### config.mk
export PLATFORM = asap7
export DESIGN_NAME = maze_path_reader_flat
export DESIGN_NICKNAME = d
export VERILOG_FILES = /design/src/rtl/maze_pkg.sv /design/src/rtl/maze_path_reader_if.sv /design/src/rtl/maze_coord_step.sv /design/src/rtl/maze_path_reader.sv /design/src/flat_wrapper.sv
export SDC_FILE = /design/constraint.sdc
export NUM_CORES = 1
export LEC_CHECK = 0
export BUFFER_PORTS_ARGS = -buffer_cell BUFx4_ASAP7_75t_R
export CAP_MARGIN = 20
export CELL_PAD_IN_SITES_DETAIL_PLACEMENT = 1
export CELL_PAD_IN_SITES_GLOBAL_PLACEMENT = 1
export CORE_UTILIZATION = 40
export CORNER = TC
export DETAILED_ROUTE_END_ITERATION = 7
export PLACE_DENSITY_LB_ADDON = 0.1
export SLEW_MARGIN = 5
export SYNTH_ARGS = -nofsm -noshare
export SYNTH_HDL_FRONTEND = slang
export SYNTH_SLANG_ARGS = --single-unit
### constraint.sdc
# times in ps, capacitances in fF
create_clock -name clk -period 230 [get_ports clk]
set_input_delay 11.5 -clock clk [delete_from_list [all_inputs] [get_ports clk]]
set_output_delay 11.5 -clock clk [all_outputs]
set_load 1 [all_outputs]
### src/rtl/maze_pkg.sv
// Shared maze types: direction encoding used by solver and path reader,
// reader FSM states and default geometry.
package maze_pkg;

  localparam int COORD_W_DEF = 4;
  localparam int ADDR_W_DEF  = 8;

  typedef enum logic [1:0] {
    DIR_UP    = 2'b00,
    DIR_RIGHT = 2'b01,
    DIR_LEFT  = 2'b10,
    DIR_DOWN  = 2'b11
  } dir_t;

  typedef enum logic [2:0] {
    S_IDLE,
    S_EMIT,
    S_FETCH,
    S_WAIT,
    S_LAST
  } rd_state_t;

endpackage

### src/rtl/maze_path_reader_if.sv
// Cell beat stream from the path reader to the display/host.
interface maze_path_reader_if #(
  parameter int COORD_W = 4
);

  logic [COORD_W-1:0] x_out;
  logic [COORD_W-1:0] y_out;
  logic [1:0]         dir_out;
  logic               first;
  logic               out_valid;
  logic               out_ready;

  modport master (
    output x_out, y_out, dir_out, first, out_valid,
    input  out_ready
  );

  modport slave (
    input  x_out, y_out, dir_out, first, out_valid,
    output out_ready
  );

endinterface

### src/rtl/maze_coord_step.sv
// One maze move: next coordinates plus a flag for leaving the grid.
module maze_coord_step
  import maze_pkg::*;
#(
  parameter int COORD_W = COORD_W_DEF
) (
  input  logic [COORD_W-1:0] x,
  input  logic [COORD_W-1:0] y,
  input  dir_t               dir,
  output logic [COORD_W-1:0] nx,
  output logic [COORD_W-1:0] ny,
  output logic               oob
);

  localparam logic [COORD_W-1:0] MAX = '1;

  always_comb begin
    nx  = x;
    ny  = y;
    oob = 1'b0;
    unique case (dir)
      DIR_UP: begin
        ny  = y - 1'b1;
        oob = (y == '0);
      end
      DIR_RIGHT: begin
        nx  = x + 1'b1;
        oob = (x == MAX);
      end
      DIR_LEFT: begin
        nx  = x - 1'b1;
        oob = (x == '0);
      end
      DIR_DOWN: begin
        ny  = y + 1'b1;
        oob = (y == MAX);
      end
      default: ;
    endcase
  end

endmodule

### src/rtl/maze_path_reader.sv
// Replays the solver's direction stack as a stream of visited cells.
// Optional PATH_BOUNDS_CHECK_EN: stop on off-grid moves and flag path_err.
module maze_path_reader
  import maze_pkg::*;
#(
  parameter int COORD_W = COORD_W_DEF,
  parameter int ADDR_W  = ADDR_W_DEF,
  parameter int START_X = 0,
  parameter int START_Y = 0
) (
  input  logic              clk,
  input  logic              rst,
  input  logic              run,
  input  logic [ADDR_W:0]   path_len,
  output logic              rd_en,
  output logic [ADDR_W-1:0] rd_addr,
  input  logic [1:0]        rd_data,
  maze_path_reader_if.master beat,
  output logic              all_read,
`ifdef PATH_BOUNDS_CHECK_EN
  output logic              path_err,
`endif
  output logic              busy
);

  localparam logic [COORD_W-1:0] SX = COORD_W'(START_X);
  localparam logic [COORD_W-1:0] SY = COORD_W'(START_Y);
  localparam logic [ADDR_W:0] MAX_LEN = {1'b1, {ADDR_W{1'b0}}};

  rd_state_t          state;
  logic [COORD_W-1:0] x, y;
  logic [COORD_W-1:0] nx, ny;
  logic [ADDR_W:0]    idx, len;
  logic               step_oob;
  logic               move_ok;

  maze_coord_step #(.COORD_W(COORD_W)) u_step (
    .x   (x),
    .y   (y),
    .dir (dir_t'(rd_data)),
    .nx  (nx),
    .ny  (ny),
    .oob (step_oob)
  );

`ifdef PATH_BOUNDS_CHECK_EN
  assign move_ok = !step_oob;
`else
  logic unused_oob;
  assign unused_oob = step_oob;
  assign move_ok = 1'b1;
`endif

  always_ff @(posedge clk) begin
    if (!rst) begin
      state          <= S_IDLE;
      x              <= SX;
      y              <= SY;
      idx            <= '0;
      len            <= '0;
      rd_en          <= 1'b0;
      rd_addr        <= '0;
      beat.x_out     <= '0;
      beat.y_out     <= '0;
      beat.dir_out   <= '0;
      beat.first     <= 1'b0;
      beat.out_valid <= 1'b0;
      all_read       <= 1'b0;
      busy           <= 1'b0;
`ifdef PATH_BOUNDS_CHECK_EN
      path_err       <= 1'b0;
`endif
    end else begin
      all_read <= 1'b0;
      unique case (state)
        S_IDLE: begin
          if (run) begin
            len <= (path_len > MAX_LEN)
                 ? MAX_LEN : path_len;
            idx            <= '0;
            x              <= SX;
            y              <= SY;
            beat.x_out     <= SX;
            beat.y_out     <= SY;
            beat.dir_out   <= DIR_UP;
            beat.first     <= 1'b1;
            beat.out_valid <= 1'b1;
            busy           <= 1'b1;
`ifdef PATH_BOUNDS_CHECK_EN
            path_err       <= 1'b0;
`endif
            state          <= S_EMIT;
          end
        end
        S_EMIT: begin
          if (beat.out_ready) begin
            beat.first     <= 1'b0;
            beat.out_valid <= 1'b0;
            if (idx == len) begin
              all_read <= 1'b1;
              state    <= S_LAST;
            end else begin
              rd_en   <= 1'b1;
              rd_addr <= idx[ADDR_W-1:0];
              state   <= S_FETCH;
            end
          end
        end
        S_FETCH: begin
          rd_en <= 1'b0;
          state <= S_WAIT;
        end
        S_WAIT: begin
          if (move_ok) begin
            x              <= nx;
            y              <= ny;
            beat.x_out     <= nx;
            beat.y_out     <= ny;
            beat.dir_out   <= rd_data;
            beat.out_valid <= 1'b1;
            idx            <= idx + 1'b1;
            state          <= S_EMIT;
          end else begin
            // off-grid move: drop it and finish without a beat
`ifdef PATH_BOUNDS_CHECK_EN
            path_err <= 1'b1;
`endif
            all_read <= 1'b1;
            state    <= S_LAST;
          end
        end
        S_LAST: begin
          busy  <= 1'b0;
          state <= S_IDLE;
        end
        default: state <= S_IDLE;
      endcase
    end
  end

endmodule

### src/flat_wrapper.sv
// flat-port wrapper written by rule: the top's interface ports become plain ports
module maze_path_reader_flat import maze_pkg::*;
#(
  parameter int COORD_W = COORD_W_DEF,
  parameter int ADDR_W  = ADDR_W_DEF,
  parameter int START_X = 0,
  parameter int START_Y = 0
)
  (clk, rst, run, path_len, rd_en, rd_addr, rd_data, all_read, busy, beat_x_out, beat_y_out, beat_dir_out, beat_first, beat_out_valid, beat_out_ready);
  maze_path_reader_if #(.COORD_W(COORD_W)) beat_i ();
  input  logic clk;
  input  logic rst;
  input  logic run;
  input  logic [ADDR_W:0] path_len;
  output logic rd_en;
  output logic [ADDR_W-1:0] rd_addr;
  input  logic [1:0] rd_data;
  output logic all_read;
  output logic busy;
  output wire logic [$bits(beat_i.x_out)-1:0] beat_x_out;
  output wire logic [$bits(beat_i.y_out)-1:0] beat_y_out;
  output wire logic [$bits(beat_i.dir_out)-1:0] beat_dir_out;
  output wire logic [$bits(beat_i.first)-1:0] beat_first;
  output wire logic [$bits(beat_i.out_valid)-1:0] beat_out_valid;
  input wire logic [$bits(beat_i.out_ready)-1:0] beat_out_ready;
  assign beat_x_out = beat_i.x_out;
  assign beat_y_out = beat_i.y_out;
  assign beat_dir_out = beat_i.dir_out;
  assign beat_first = beat_i.first;
  assign beat_out_valid = beat_i.out_valid;
  assign beat_i.out_ready = beat_out_ready;
  maze_path_reader #(.COORD_W(COORD_W), .ADDR_W(ADDR_W), .START_X(START_X), .START_Y(START_Y)) u_core (.clk(clk), .rst(rst), .run(run), .path_len(path_len), .rd_en(rd_en), .rd_addr(rd_addr), .rd_data(rd_data), .beat(beat_i), .all_read(all_read), .busy(busy));
endmodule
== Word level (Yosys, flattened, before mapping) ==
Cells that the tools add are included.
Storage, ports and cells
  bits in registers: 44
  input bits: 15
  output and inout bits: 23
  word-level logic and storage cells: 73
Cells by class
  $add $sub $neg: 5
  $lt $le $gt $ge: 1
  eq/ne operators: 13
  muxes and demuxes: 23
  bitwise logic cells: 1
  reduce and logical (&&, ||, !) cells: 18
Operators by type and width (count)
  $pmux 4 s2: 4
  $reduce_and 3->1: 7
  $mux 9: 2
  $pmux 9 s2: 1
  $pmux 3 s4: 1
  $add 9x1->9 const B: 1
  $eq 9x9->1: 1
  $gt 9x9->1 const B: 1
  $mux 3: 3
  $add 4x1->4 const B: 2
  $reduce_and 2->1: 4
  $reduce_bool 2->1: 4
  $sub 4x1->4 const B: 2
  $eq 3x2->1 const B: 2
  $ne 2x2->1 const B: 3
  $ne 3x3->1 const B: 2
  $pmux 1 s2: 3
  $mux 1: 5
  $eq 2x2->1 const B: 2
  $mux 4: 1
  $pmux 2 s2: 1
  $eq 3x1->1 const B: 1
  $eq 3x3->1 const B: 1
  $logic_not 3->1: 1
  other kinds (6): 6

== Longest topological paths before layout ==
Gate-level depths: netlist (run 1).
  depth after elaboration: 4
  gate-level depth with buffers: 8
  gate-level depth less buffers: 8

== Hierarchy ==
A second synthesis (run 1) with hierarchy kept.
Unflattened totals
  cell total of the unflattened synthesis: 279
  area, all modules: 36.333 sq um
By module, submodules not included
  maze_path_reader: times used 1, cells an instance 241, area each 32.061 sq um, sequential area each 12.830 sq um
  maze_coord_step: times used 1, cells an instance 38, area each 4.272 sq um, sequential area each 0.000 sq um

== Least setup slack after synthesis (run 1) ==
OpenSTA, ideal clock, no wires.
  path kind: reg2reg
  start point: reg u_core.state[1]
  end point: reg u_core.rd_addr[5]
  library setup time: 20.1 ps
  data arrival time: 242.1 ps
  required time: 209.9 ps
  slack: -32.2 ps
  cell stages (with the launch flop): 7
  buffers on the path: 1
  period minus slack after synthesis: 262.2 ps
  cells stage by stage: DFFHQNx1 -> INVx1 -> OR4x1 -> AO31x2 -> BUFx3 -> NAND2x1 -> OA211x2
On the way
  word-level cells in the longest chain between the ends: 2
Ends and longest elaborated chain
  from (decl): line maze_path_reader.sv:30  | rd_state_t state;
  from (signal assigned): line maze_path_reader.sv:56  | state <= S_IDLE;
  from (signal assigned): line maze_path_reader.sv:92  | state <= S_EMIT;
  from (signal assigned): line maze_path_reader.sv:101  | state <= S_LAST;
  $eq 3x1->1: line maze_path_reader.sv:75  | unique case (state)
  $reduce_and 3->1 (no source line)
  to (signal assigned): line maze_path_reader.sv:104  | rd_addr <= idx[ADDR_W-1:0];
  to (decl): line maze_path_reader.sv:16  | output logic [ADDR_W-1:0] rd_addr,
Every way passes these cells.
A chain may end at the register's enable or synchronous reset.

== Worst setup path after layout (run 1) ==
  start point: reg u_core.idx[0]
  end point: reg u_core.idx[7]
On the way
  word-level cells in the longest chain between the ends: 2
Ends and longest elaborated chain
  from (decl): line maze_path_reader.sv:33  | logic [ADDR_W:0] idx, len;
  from (signal assigned): line maze_path_reader.sv:121  | idx <= idx + 1'b1;
  $add 9x1->9: line maze_path_reader.sv:121
  $pmux 9 s2: line maze_path_reader.sv:75
Every way passes these cells.

==> results_dict.tcl, run 1 <==
set metrics [dict create \
    finalClockSkew_ps 7.28 \
    synth-warning-count 1 \
    relSlewSlack 0.767 \
    cp-start-kind "register" \
    cts_tree "built" \
    reg2reg_setup_slack_ps -13 \
    async_flop_share 0 \
    layout-drive-gt1-share 0.497 \
    synthTopCellsByArea "DFFHQNx1 39%, OA21x2 6.3%, INVx1 5.8%, XNOR2x2 5.4%, OA211x2 5.4%" \
    required_ps 271 \
    start_util 0.407 \
    syn_nets 279 \
    fp.coreArea_um2 79.9 \
    num_rows 33 \
    power_frac_clock 0.248 \
    arrival_ps 284 \
    dr_total_vias 2544 \
    numCtsBuffers 5 \
    ir_drop_mv 2.76 \
    clock_path_buffers 2 \
    status "finished, violations left" \
    synthAdderAreaFrac 0.0126 \
    endpoint_kind "register" \
    grtUsageTotal 0.0699 \
    r2r_start "u_core.idx[0]$_SDFFE_PN0P_" \
    worst_slew_pin_slew_ps 74.6 \
    violations "setup timing" \
    max_freq_mhz 4110 \
    syn_avg_cell_area_um2 0.124 \
    n_antenna_cell 0 \
    p_leak_nw 47.4 \
    ys.flop_type "DFFHQNx1" \
    finalPower_mw 0.491 \
    path_max_fanout 4 \
    final-max-slew-violation-count 0 \
    holdPathEnd "u_core.beat.dir_out[0]$_SDFFE_PN0P_" \
    path_clk_slew_ps 43 \
    rsz0062_at_grt "true" \
    synth_area_um2 32.5 \
    drtIter0Drc 40 \
    area_growth_pct 35.9 \
    synth-compound-area-share 0.188 \
    synth_top_cell_by_area "DFFHQNx1" \
    swShare 0.274 \
    power.internal_mw 0.356 \
    setup_viol 15 \
    p_per_area_nw_per_um2 11100 \
    whs_path_depth 3 \
    fin_util 0.553 \
    io_buffers 37 \
    die_h_um 11.0 \
    grt_overflow 0 \
    final_cell_area_um2 44.2 \
    h-tree-depth 2 \
    reg2reg_to "u_core.idx[7]$_SDFFE_PN0P_" \
    synth_top_area_frac 0.394 \
    drtAntennaViolNets 0 \
    ioPinCount 38 \
    first_pass_iters 3 \
    yosysMostFrequentCell "DFFHQNx1" \
    die_width_um 11.0 \
    dp.cells 388 \
    grt_pass1_wl_um 1110 \
    drt_wl_total_um 701 \
    dpl-instance-area_um2 40.6 \
    hold_start "rd_data[0]" \
    crit_type "reg -> reg" \
    reg2regPathDepth 5 \
    die_area_um2 121 \
    cts_sinks 44 \
    power_frac_seq 0.503 \
    timing.final.crit_share 1.06 \
    synthTopCellsByCount "44 x DFFHQNx1, 43 x INVx1, 20 x OA21x2" \
    nets 374 \
    clock_latency_ps 57 \
    synth_xor_area_frac 0.0592 \
    pre_cts_ws_ps -16.8 \
    drc 0 \
    synth_comb_area_leader "simple AND/OR/NAND/NOR gates" \
    vias_per_cell 6.00 \
    fin_ws_ps -13.4 \
    maxCapViolations 0 \
    yosysUniqueCellTypes 26 \
    gp_congestion 0.508 \
    fillers 608 \
    comb_power_share 0.249 \
    cts_root_buf "BUFx2" \
    grt_max_degree 39 \
    syn_inst 262 \
    final_hold_viol_count 0 \
    hpwl_um 489 \
    yosys.area_share.simple 0.260 \
    min_path_type "in -> reg" \
    grt_pass1_vias 2406 \
    wire_per_inst_um 1.65 \
    seq_area_frac_synth 0.394 \
    power_switching_mw 0.135 \
    ys_seq_elements 44 \
    final_cells 424 \
    fin_crit_ps 243 \
]
worst max-delay path, cell delays in order, from the launching register on:
cell and delay, ps:
DFFHQNx1 71, OR4x1 43, OR2x2 30, OR3x1 36, OAI21x1 15, AND4x1 32
repair_timing:
| item | in CTS | in global routing |
|---|---|---|
| hold endpoints to repair | 9 | 0 |
| setup buffers | 6 | 11 |
| cloned | 1 | 1 |
| gates resized for setup | 5 | 8 |
| setup endpoints to repair | 22 | 35 |
| pin swaps | 26 | 24 |
| hold buffers | 9 | 0 |
final cells by class:
cell class	count	area [um^2]	area share
Clock buffer	7	0.642	0.0145
Sequential cell	44	12.8	0.290
Tap cell	66	1.92	0.0435
Multi-Input combinational cell	165	17.6	0.398
Timing Repair Buffer	98	9.21	0.208
Inverter	43	1.92	0.0435
Clock inverter	1	0.0729	0.00165
kinds of logic after synthesis:
group / after synthesis
xor+xnor: 12
simple gates: 94
fa+ha+maj: 2
compound gates: 56
flops: 44
buf+inv: 54
flip-flops by register name, summed over array words and instances, names as in the netlist:
name                   flops
u_core.rd_addr             8
u_core.rd_en               1
u_core.y                   4
u_core.all_read            1
u_core.beat.first          1
u_core.idx                 9
u_core.state               3
u_core.x                   4
u_core.len                 9
u_core.busy                1
u_core.beat.dir_out        2
u_core.beat.out_valid      1
power groups by stage:
stage	Combinational, mW	Sequential, mW	Clock [mW]
2_1_floorplan	0.0666	0.257	0
3_3_place_gp	0.102	0.257	0
3_5_place_dp	0.103	0.257	0
4_1_cts	0.111	0.247	0.123
5_1_grt	0.128	0.247	0.131
6_report	0.122	0.247	0.122
how the worst max path moves through the flow:
| stage | slack (ps) | end | start | depth (start not counted) |
|---|---|---|---|---|
| after floorplan | -22 | u_core.rd_addr[5]$_SDFFE_PN0P_ | u_core.state[2]$_SDFFE_PN0P_ | 6 |
| after global placement | -12 | u_core.idx[8]$_SDFFE_PN0P_ | u_core.idx[0]$_SDFFE_PN0P_ | 5 |
| after detailed placement | -17 | u_core.idx[8]$_SDFFE_PN0P_ | u_core.idx[0]$_SDFFE_PN0P_ | 5 |
| after CTS | -11 | u_core.idx[7]$_SDFFE_PN0P_ | u_core.idx[0]$_SDFFE_PN0P_ | 5 |
| after global routing | -19 | u_core.idx[7]$_SDFFE_PN0P_ | u_core.idx[0]$_SDFFE_PN0P_ | 5 |
| final | -13 | u_core.idx[7]$_SDFFE_PN0P_ | u_core.idx[0]$_SDFFE_PN0P_ | 5 |
placed cells by master, fill, tap and decap left out, drive strengths merged, types with 5 or more instances in the layout:
cell    instances
BUF           105
DFFHQN         44
INV            44
OA21           20
NAND2          19
AND3           19
OR3            16
OA211          15
NOR2           15
XNOR2          11
AND2           10
AO21            9
AND4            8
AOI21           5
stage by stage:
stage          TNS, ps  hold slack (ps)
3_5_place_dp      -140             56.6
2_1_floorplan     -157             30.9
5_1_grt           -228            0.997
3_3_place_gp     -78.5             56.1
6_report         -68.2             4.31
4_1_cts          -80.7             3.24
routing by layer:
layer / wire [um] / vias up / global-route usage
M7: 0 / - / 0
M6: 0 / 0 / 0
M5: 18 / 0 / 0.0208
M4: 37 / 19 / 0.0227
M3: 323 / 87 / 0.135
M2: 321 / 1376 / 0.163
M1: - / 1062 / -
No activity file was read; power rests on OpenSTA's default activity.
==> inputs of run 2 (changes only) <==
--- a/config.mk
+++ b/config.mk
@@ -7,7 +7,7 @@
 export LEC_CHECK = 0
 export BUFFER_PORTS_ARGS = -buffer_cell BUFx4_ASAP7_75t_R
 export CAP_MARGIN = 20
-export CELL_PAD_IN_SITES_DETAIL_PLACEMENT = 1
+export CELL_PAD_IN_SITES_DETAIL_PLACEMENT = 0
 export CELL_PAD_IN_SITES_GLOBAL_PLACEMENT = 1
 export CORE_UTILIZATION = 40
 export CORNER = TC
==> run 2 against run 1 <==
- global-route usage is 0.41 points lower
- largest cell class unchanged
- first-iteration DRC count is 2.5% higher
- clock power is 59% higher
- flip-flop and latch count stayed put
- critical endpoint is now u_core.x[0]$_SDFFE_PN0P_
- wire length is 7.1% lower
- cell count is 0.24% higher
- core utilization is 0.88 points higher
- critical path type unchanged
- the run still ends with setup timing unresolved
- die area stayed put
- setup slack better by 2.4 ps
- combinational power hardly changed
==> results_dict.tcl, run 2 (synthesis results as in run 1) <==
set metrics [dict create \
    status "finished, violations left" \
    violations "setup timing" \
    swShare 0.241 \
    gp_congestion 0.508 \
    required_ps 293 \
    drtIter0Drc 41 \
    cts_tree "built" \
    vias_per_cell 5.95 \
    ir_drop_mv 3.59 \
    h-tree-depth 2 \
    power_switching_mw 0.135 \
    timing.final.crit_share 1.05 \
    drt_wl_total_um 651 \
    power.internal_mw 0.425 \
    setup_viol 16 \
    die_h_um 11.0 \
    worst_path_largest_cell_delay_ps 78 \
    start_util 0.407 \
    hold_start "rd_data[1]" \
    dr_total_vias 2527 \
    grtUsageTotal 0.0658 \
    ioPinCount 38 \
    layout-drive-gt1-share 0.496 \
    max_freq_mhz 4150 \
    first_pass_iters 3 \
    whs_ps 3.22 \
    fillers 456 \
    cts_root_buf "BUFx2" \
    relSlewSlack 0.766 \
    p_leak_nw 48.8 \
    grt_pass1_vias 2300 \
    clock_path_buffers 2 \
    crit_type "reg -> reg" \
    crit_chain "INVx2, OR4x1, AND2x4, OR3x1, OA211x2" \
    final-max-slew-violation-count 0 \
    area_growth_pct 38.1 \
    worst_slew_pin_slew_ps 74.8 \
    arrival_ps 304 \
    multi_input_area_um2 17.5 \
    endpoint_kind "register" \
    n_antenna_cell 0 \
    maxCapViolations 0 \
    mostFrequentLayoutCell "BUFx3" \
    grt_overflow 0 \
    cp_slowest_cell "DFFHQNx1" \
    final_hold_viol_count 0 \
    reg2reg_setup_slack_ps -11 \
    cp-start-kind "register" \
    crit_family "simple AND/OR/NAND/NOR gates" \
    rsz0062_at_grt "true" \
    min_path_type "in -> reg" \
    crit_buf_inv 1 \
    wire_per_inst_um 1.53 \
    comb_power_share 0.213 \
    reg.largest.list "u_core.idx x9, u_core.len x9, u_core.rd_addr x8" \
    r2r_start "u_core.state[0]$_SDFFE_PN0P_" \
    io_buffers 37 \
    fp.coreArea_um2 79.9 \
    power_frac_clock 0.346 \
    clock_latency_ps 57 \
    seq_area_um2 12.8 \
    fin_ws_ps -10.9 \
    cts_sinks 44 \
    grt_pass1_wl_um 1050 \
    nets 375 \
    hpwl_um 448 \
    die_area_um2 121 \
    power_frac_seq 0.440 \
    num_rows 33 \
    drc 0 \
    final_cell_mix "46 x BUFx3, 44 x DFFHQNx1, 40 x INVx1, 37 x BUFx4, 20 x OA21x2" \
    critPathLaunch "u_core.state[0]$_SDFFE_PN0P_" \
    drtAntennaViolNets 0 \
    finalPower_mw 0.560 \
    p_per_area_nw_per_um2 12500 \
    finalClockSkew_ps 6.60 \
    path_max_fanout 6 \
    path_clk_slew_ps 45 \
    numCtsBuffers 5 \
    grt_max_degree 39 \
    fin_crit_ps 241 \
    die_width_um 11.0 \
]
-- run 2: changes by cell type in the layout (fill, tap and decap cells not counted), sizes merged --
cell  before  now
INV       44   43
BUF      105  107
-- run 2: cell type report --
class,count,area share
multi-input combinational,165,0.391
sequential,44,0.286
timing repair buffer,99,0.208
inverter,43,0.0429
tap,66,0.0429
clock buffer,8,0.0302
-- run 2: worst paths after layout --
check,to,cells after the start
min,u_core.beat.dir_out[1]$_SDFFE_PN0P_,3
min reg2reg,u_core.rd_en$_SDFFE_PN0P_,2
max reg2reg,u_core.x[0]$_SDFFE_PN0P_,5
max,u_core.x[0]$_SDFFE_PN0P_,5
-- run 2: routing by layer --
| layer | up-vias | part of all wire | global-route usage | wire [um] |
|---|---|---|---|---|
| M7 | - | 0 | 0 | 0 |
| M2 | 1346 | 0.47 | 0.160 | 306 |
| M3 | 99 | 0.44 | 0.122 | 286 |
| M6 | 0 | 0 | 0 | 0 |
| M5 | 0 | 0.026 | 0.0191 | 17 |
| M1 | 1064 | - | - | - |
| M4 | 18 | 0.061 | 0.0210 | 40 |
-- run 2: per-stage QoR --
step                      instance area, um^2  setup WS (ps)  TNS (ps)  utilization  cells
after CTS                                43.5          -11.8      -108        0.544    412
final                                    44.9          -10.9     -90.9        0.562    425
after global placement                   40.6          -12.4     -78.5        0.508    388
after floorplan                          32.8          -21.6      -157            -    262
after global routing                     44.9          -19.7      -238        0.562    425
after detailed placement                 40.6          -15.0      -102        0.508    388
-- run 2: what timing repair did --
action                     in CTS  in global routing
resized for setup               5                  9
hold buffers                    9                  2
hold endpoints to repair        9                  2
gates cloned                    1                  1
setup buffers                   6                 10
setup endpoints to repair      21                 34
pin swaps                      13                 26
-- run 2: tightest hold or removal path: cells and delay by family --
family,cells,cell delay [ps]
AOI/OAI and AO/OA,1,23
buffers and inverters,1,27
and+or+nand+nor,1,18
-- run 2: power by group through the flow --
stage                     combinational (mW)  clock, mW  sequential [mW]
after floorplan                       0.0666          0            0.257
after global placement                 0.102          0            0.257
after detailed placement               0.102          0            0.257
after CTS                              0.110      0.197            0.247
after global routing                   0.125      0.204            0.247
final                                  0.119      0.194            0.247
==> inputs of run 3 (changes only) <==
--- a/config.mk
+++ b/config.mk
@@ -11,6 +11,7 @@
 export CELL_PAD_IN_SITES_GLOBAL_PLACEMENT = 1
 export CORE_UTILIZATION = 40
 export CORNER = TC
+export CTS_CLUSTER_SIZE = 25
 export DETAILED_ROUTE_END_ITERATION = 7
 export PLACE_DENSITY_LB_ADDON = 0.1
 export SLEW_MARGIN = 5
==> constraint.sdc (replaced) <==
# times in ps, capacitances in fF
create_clock -name clk -period 200 [get_ports clk]
set_input_delay 10 -clock clk [delete_from_list [all_inputs] [get_ports clk]]
set_output_delay 10 -clock clk [all_outputs]
set_load 1 [all_outputs]
==> run 3 against run 2 <==
- largest power group unchanged
- via count rose by 3.6%
- register-to-register slack worse by 28 ps
- cell area grew 6.2%
- sequential share of layout area shrank 1.7 points
- setup slack worse by 28 ps
- wire length is 8.4% higher
- flip-flop and latch count unchanged
- first-iteration DRC count up 27%
- largest cell class unchanged
- cell count rose by 4.9%
- the flow still finishes with violations (setup timing)
- power grew 2.7%
==> results_dict.tcl, run 3 (synthesis results as in run 1) <==
set metrics [dict create \
    maxCapViolations 0 \
    drc 0 \
    fin_crit_ps 239 \
    ioPinCount 38 \
    vias_per_cell 5.87 \
    crit_chain "BUFx3, XNOR2x2, AND4x2, AO31x2, NAND2x1, OA211x2" \
    first_pass_iters 2 \
    fin_ws_ps -38.8 \
    n_antenna_cell 0 \
    cts_root_buf "BUFx2" \
    grt_max_degree 24 \
    crit_family "compound AO/OA/AOI/OAI gates" \
    seq_area_um2 12.8 \
    clock_path_buffers 2 \
    ir_drop_mv 3.32 \
    fin_util 0.597 \
    mostFrequentLayoutCell "BUFx3" \
    endpoint_kind "register" \
    whs_ps 3.29 \
    min_path_type "in -> reg" \
    relSlewSlack 0.822 \
    drt_wl_total_um 706 \
    cts_sinks 44 \
    h-tree-depth 2 \
    dr_total_vias 2619 \
    layout-drive-gt1-share 0.568 \
    area_growth_pct 46.7 \
    final_cell_mix "60 x BUFx3, 44 x DFFHQNx1, 36 x INVx1, 34 x BUFx4, 20 x OA21x2" \
    wire_per_inst_um 1.58 \
    cp-start-kind "register" \
    crit_type "reg -> reg" \
    multi_input_area_um2 18.4 \
    rsz0062_at_grt "true" \
    nets 397 \
    drtIter0Drc 52 \
    hpwl_um 489 \
    num_rows 33 \
    grt_overflow 0 \
    final-max-slew-violation-count 0 \
    arrival_ps 294 \
    path_clk_slew_ps 39 \
    grt_pass1_vias 2590 \
    fillers 458 \
    die_h_um 11.0 \
    setup_viol 44 \
    crit_buf_inv 1 \
    drtAntennaViolNets 0 \
    final_hold_viol_count 0 \
    p_per_area_nw_per_um2 12100 \
    die_width_um 11.0 \
    clock_latency_ps 55 \
    violations "setup timing" \
    numCtsBuffers 5 \
    io_buffers 37 \
    grtUsageTotal 0.0751 \
    timing.final.crit_share 1.19 \
    finalClockSkew_ps 5.05 \
    worst_path_largest_cell_delay_ps 61 \
    cts_tree "built" \
    pre_cts_ws_ps -45.5 \
    path_max_fanout 8 \
    cp_slowest_cell "DFFHQNx1" \
    start_util 0.407 \
    max_freq_mhz 4190 \
    finalPower_mw 0.575 \
    die_area_um2 121 \
    p_leak_nw 54.7 \
    status "finished, violations left" \
    gp_congestion 0.529 \
    required_ps 255 \
    finalSetupTns_ps -1218 \
    worst_slew_pin_slew_ps 57.1 \
    fp.coreArea_um2 79.9 \
    grt_pass1_wl_um 1180 \
    reg.largest.list "u_core.idx x9, u_core.len x9, u_core.rd_addr x8" \
]
==> run 3: cell count changes in the layout (fill, tap and decap cells not counted), moves of 3 or more <==
cell     before  now
NAND2x1      19   14
NOR2x2        0    7
NOR2x1       15    8
BUFx3        46   60
INVx1        40   36
BUFx4        37   34
NAND2x2       0    5
INVx2         3    7
BUFx6f        5   13
==> run 3: where the power goes <==
group          total, mW  switching (mW)  internal [mW]
Clock              0.133          0.0812         0.0515
Combinational      0.159          0.0665         0.0923
Sequential         0.284         0.00773          0.276
Total              0.575           0.155          0.420
==> run 3: worst min-delay path: stages <==
cell and delay (ps):
BUFx4 27, AO22x2 23, AND2x2 18
==> run 3: layer usage <==
metal / global-route usage / vias up / routed length [um]
M3: 0.141 / 98 / 317
M7: 0 / - / 0
M6: 0 / 0 / 0
M1: - / 1107 / -
M2: 0.175 / 1386 / 314
M5: 0.0246 / 0 / 28
M4: 0.0269 / 28 / 45
==> run 3: path summary, 6_finish.rpt <==
| path | to | slack [ps] | cells after the start | from |
|---|---|---|---|---|
| max | u_core.rd_addr[7]$_SDFFE_PN0P_ | -39 | 6 | u_core.idx[2]$_SDFFE_PN0P_ |
| min | u_core.beat.dir_out[1]$_SDFFE_PN0P_ | 3 | 3 | rd_data[1] |
| max reg2reg | u_core.rd_addr[7]$_SDFFE_PN0P_ | -39 | 6 | u_core.idx[2]$_SDFFE_PN0P_ |
| min reg2reg | u_core.rd_en$_SDFFE_PN0P_ | 65 | 2 | u_core.rd_en$_SDFFE_PN0P_ |
==> run 3: area by class of cell <==
type	instances	share of cell area
multi-input cells	165	0.385
flip-flops and latches	44	0.269
repair buffers	121	0.251
inverters	43	0.0416
well taps	66	0.0403
clock buffers	7	0.0134
==> run 3: metrics by stage <==
stage               cell area, um^2  cells
floorplan                      33.2    262
global placement               42.4    405
detailed placement             42.4    405
CTS                            47.1    443
global route                   47.7    446
finish                         47.7    446
==> run 3: repair_timing <==
item / 4_1_cts / 5_1_grt
endpoints found under the hold margin: 13 / 0
pin swaps: 38 / 25
setup buffers: 19 / 3
gates resized for setup: 36 / 8
hold buffers: 10 / 0
gates cloned: 2 / 0
endpoints found under the setup margin: 46 / 46
